===== config.mk =====
export PLATFORM = asap7
export DESIGN_NAME = loopback_module
export DESIGN_NICKNAME = d
export VERILOG_FILES = /design/src/rtl/loopback_module.sv
export SDC_FILE = /design/constraint.sdc
export NUM_CORES = 1
export LEC_CHECK = 0
export ABC_AREA = 1
export BUFFER_PORTS_ARGS = -buffer_cell BUFx2_ASAP7_75t_R
export CAP_MARGIN = 0
export CORE_MARGIN = 1
export CORE_UTILIZATION = 51
export CORNER = TC
export CTS_BUF_LIST = BUFx2_ASAP7_75t_R
export DETAILED_ROUTE_END_ITERATION = 10
export PLACE_DENSITY = 0.8
export REMOVE_ABC_BUFFERS = 1
export SYNTH_ARGS = -nofsm -noshare
export SYNTH_HDL_FRONTEND = slang
export SYNTH_SLANG_ARGS = --single-unit
export TNS_END_PERCENT = 30

===== constraint.sdc =====
# times in ps, capacitances in fF
create_clock -name clk -period 240 [get_ports clk]
set_input_delay 12 -clock clk [delete_from_list [all_inputs] [get_ports clk]]
set_output_delay 12 -clock clk [all_outputs]
set_load 1 [all_outputs]

===== src/rtl/loopback_module.sv =====
// Registered digital loopback: data_in reappears on data_out LATENCY cycles later,
// with a valid flag and a saturating transfer counter. Define LOOPBACK_PARITY_EN for parity outputs.
module loopback_module #(
    parameter int DATA_WIDTH = 8,
    parameter int LATENCY    = 1,
    parameter int CNT_WIDTH  = 16
) (
    input  logic                  clk,
    input  logic                  reset,
    input  logic [DATA_WIDTH-1:0] data_in,
    output logic [DATA_WIDTH-1:0] data_out,
    output logic                  out_valid,
    output logic [CNT_WIDTH-1:0]  xfer_count
`ifdef LOOPBACK_PARITY_EN
    ,
    output logic                  parity_out,
    output logic                  parity_err
`endif
);

    generate
        if (LATENCY < 1 || LATENCY > 16) begin : g_bad_latency
            $error("loopback_module: LATENCY must be in 1..16");
        end
        if (DATA_WIDTH < 1 || DATA_WIDTH > 64) begin : g_bad_width
            $error("loopback_module: DATA_WIDTH must be in 1..64");
        end
    endgenerate

    logic [DATA_WIDTH-1:0] stage [LATENCY];
    logic [LATENCY-1:0]    valid_chain;

    // Bit 0 of valid_chain is the newest stage, so the top bit qualifies data_out.
    always_ff @(posedge clk or negedge reset) begin
        if (!reset) begin
            for (int k = 0; k < LATENCY; k++) begin
                stage[k] <= '0;
            end
            valid_chain <= '0;
        end else begin
            stage[0] <= data_in;
            for (int k = 1; k < LATENCY; k++) begin
                stage[k] <= stage[k-1];
            end
            valid_chain <= (valid_chain << 1) | LATENCY'(1);
        end
    end

    assign data_out  = stage[LATENCY-1];
    assign out_valid = valid_chain[LATENCY-1];

    always_ff @(posedge clk or negedge reset) begin
        if (!reset) begin
            xfer_count <= '0;
        end else if (out_valid && (xfer_count != '1)) begin
            xfer_count <= xfer_count + CNT_WIDTH'(1);
        end
    end

`ifdef LOOPBACK_PARITY_EN
    logic [LATENCY-1:0] parity_chain;
    logic               err_sticky;

    // Parity is taken at the input and travels beside the word, so a corrupted stage shows up as a mismatch.
    always_ff @(posedge clk or negedge reset) begin
        if (!reset) begin
            parity_chain <= '0;
            err_sticky   <= 1'b0;
        end else begin
            parity_chain <= (parity_chain << 1) | LATENCY'(^data_in);
            err_sticky   <= parity_err;
        end
    end

    assign parity_out = parity_chain[LATENCY-1];
    assign parity_err = err_sticky | (out_valid & ((^data_out) != parity_out));
`else
    // Without parity the pipeline carries only data and valid.
`endif

endmodule


==> results.sh <==
export IMPL_status="finished with violations"
export IMPL_violations="negative setup slack"
export IMPL_placed_cell_area_um2=26.4
export IMPL_grt_usage=0.0786
export IMPL_ys_ff_latch=25
export IMPL_cp_end_kind="flop"
export IMPL_pin_count=35
export IMPL_dr_wl_m3_um=229
export IMPL_period_share=1.00
export IMPL_worst_r2r_path_depth=7
export IMPL_synth_top_area_share=0.473
export IMPL_synth_seq_area_share=0.473
export IMPL_critical_path_required_ps=276
export IMPL_finalMaxSlewViolations=0
export IMPL_final_nets=265
export IMPL_routed_wl_um=419
export IMPL_h_tree_depth=1
export IMPL_worstHoldPathType="primary input to flop"
export IMPL_cts_sinks=25
export IMPL_synth_cell_types=18
export IMPL_crit_path_start_kind="flop"
export IMPL_critPathArrivalTime_ps=277
export IMPL_clk_path_buf_depth=2
export IMPL_finalSetupViolCount=1
export IMPL_synth_most_common_cell="INVx1"
export IMPL_first_pass_iters=2
export IMPL_hold_path_depth=4
export IMPL_core_um2=36.9
export IMPL_die_area_um2=68.4
export IMPL_clkTransAtPathRegs_ps=45
export IMPL_grt_start_max_net_pins=26
export IMPL_drt_iter0_drc=17
export IMPL_syn_to_final_growth_pct=45.8
export IMPL_avgViaCountPerCell=5.19
export IMPL_synth_main_ff_cell="DFFASRHQNx1"
export IMPL_synthTopCellsByCount="INVx1 (28), DFFASRHQNx1 (25), NOR2x1 (23), NAND2x1 (17), XOR2x2 (10)"
export IMPL_grt_pass1_wl_um=657
export IMPL_placementRows=22
export IMPL_worst_slew_margin_rel=0.654
export IMPL_yosys_top_cells_area="DFFASRHQNx1 (47%), NOR2x1 (10%), XOR2x2 (8.0%)"
export IMPL_detail_route_wl_per_cell_um=1.41
export IMPL_yosys_warnings=1
export IMPL_synth_area_leader_cell="DFFASRHQNx1"
export IMPL_syn_area_um2=20.0
export IMPL_max_freq_mhz=4160
export IMPL_final_cell_area_um2=29.2
export IMPL_drive_gt1_frac=0.476
export IMPL_finalCriticalPeriod_ps=241
export IMPL_wl_m2_um=134
export IMPL_path_class="flop to flop"
export IMPL_avgSynthCellArea_um2=0.143
export IMPL_netlist_instances=140
export IMPL_vias=1547
export IMPL_first_global_vias=1491
export IMPL_die_x_um=8.27
export IMPL_ant_nets=0
export IMPL_power_density_nw_per_um2=11700
export IMPL_fin_ws_ps=-0.627
export IMPL_cts_buffers=3
export IMPL_m4WireLength_um=33
export IMPL_p_leak_nw=22.2
export IMPL_cts_root_buffer="BUFx2"
export IMPL_io_buffers=34
export IMPL_worst_slew_pin_slew_ps=111
export IMPL_finalHoldViolCount=0
export IMPL_insertion_delay_ps=53
export IMPL_cap_violations=0
export IMPL_cts_tree="built"
export IMPL_globalplace_congestion=0.511
export IMPL_initial_utilization=0.543
export IMPL_num_antenna_cells=0
export IMPL_crit_fanout=4
export IMPL_die_y_um=8.27
export IMPL_grt_overflow_total=0
export IMPL_irDropWorstVdd_mv=5.48
export IMPL_p_total_w=0.000343
export IMPL_place_ws_ps=5.75
export IMPL_drcViolationCount=0
export IMPL_synth_async_reset_ratio=1.00
export IMPL_skew_ps=5.19
export IMPL_place_hpwl_um=298
export IMPL_rsz0062_at_grt="yes"
[path summary, 6_finish.rpt]
kind	start	end	slack [ps]
setup / recovery	xfer_count[0]	xfer_count[4]	-0.6
max in group asynchronous	reset	xfer_count[4]	196
hold reg to reg	xfer_count[2]	xfer_count[2]	73
setup reg to reg	xfer_count[0]	xfer_count[4]	-0.6
min in group asynchronous	reset	data_out[3]	14
hold / removal	data_in[4]	data_out[4]	4
[sequential cells by signal (all words and copies together) (netlist names)]
signal,count
out_valid,1
data_out,8
xfer_count,16
[power breakdown]
| group | internal (W) | total, W | switching, W |
|---|---|---|---|
| combinational | 0.0000785 | 0.000155 | 0.0000770 |
| clock | 0.0000151 | 0.0000552 | 0.0000401 |
| sequential | 0.000118 | 0.000132 | 0.0000149 |
| total | 0.000211 | 0.000343 | 0.000132 |
[layout by cell type, fill, tap and decap left out, drive strengths merged]
cell        n
NOR2       28
AND3        1
BUF        89
AND2        8
OR4         1
NOR3        1
TIEHI      26
NAND3       2
NAND2      21
DFFASRHQN  25
INV        32
AOI21       6
OAI21       4
XOR2       10
[stage by stage]
| stage | hold slack, ps | std cells | util | TNS (ps) |
|---|---|---|---|---|
| 5_1_grt | 0.397 | 298 | 0.792 | -51.2 |
| 3_3_place_gp | 17.4 | 261 | 0.716 | 0 |
| 6_report | 3.53 | 298 | 0.792 | -0.627 |
| 2_1_floorplan | -9.16 | 164 | - | -60.5 |
| 4_1_cts | 0.153 | 293 | 0.781 | 0 |
| 3_5_place_dp | 17.5 | 261 | 0.716 | 0 |
[timing repair]
item,in CTS,in global routing
resized for setup,0,1
setup buffers,2,1
hold endpoints to repair,33,10
endpoints found under the setup margin,3,12
hold buffers,26,4
pin swaps,1,1
[cells by family (layout without fill, tap and decap cells)]
group / count (synthesis) / count (layout) / share of synthesized area
AOI/OAI and AO/OA: 10 / 10 / 0.0582
xor gates and xnor gates: 10 / 10 / 0.0800
buffers and inverters: 32 / 121 / 0.0785
DFF: 25 / 25 / 0.473
other: 1 / 26 / 0.00218
and+or+nand+nor: 62 / 62 / 0.308
[worst max-delay path, stage by stage, from the launching register on]
cell and delay (ps):
DFFASRHQNx1 77, NOR2x2 25, NAND2x2 24, INVx1 21
NAND2x1 22, NOR2x1 18, AND2x2 24, AOI21x1 12
[cell type report]
class,instances,area (µm²)
Tie cell,26,1.14
Multi-Input combinational cell,82,9.01
Fill cell,172,7.65
Clock inverter,1,0.0875
Inverter,31,1.43
Tap cell,44,1.28
Timing Repair Buffer,86,6.59
Clock buffer,3,0.219
Sequential cell,25,9.48
[per-layer routing]
| layer | global-route usage | up-vias | part of all wire |
|---|---|---|---|
| M1 | - | 604 | - |
| M2 | 0.151 | 823 | 0.32 |
| M3 | 0.171 | 94 | 0.55 |
| M4 | 0.0264 | 26 | 0.079 |
| M5 | 0.0335 | 0 | 0.053 |
| M6 | 0 | 0 | 0 |
| M7 | 0 | - | 0 |
Note: power is estimated with default switching activity, not from simulation.
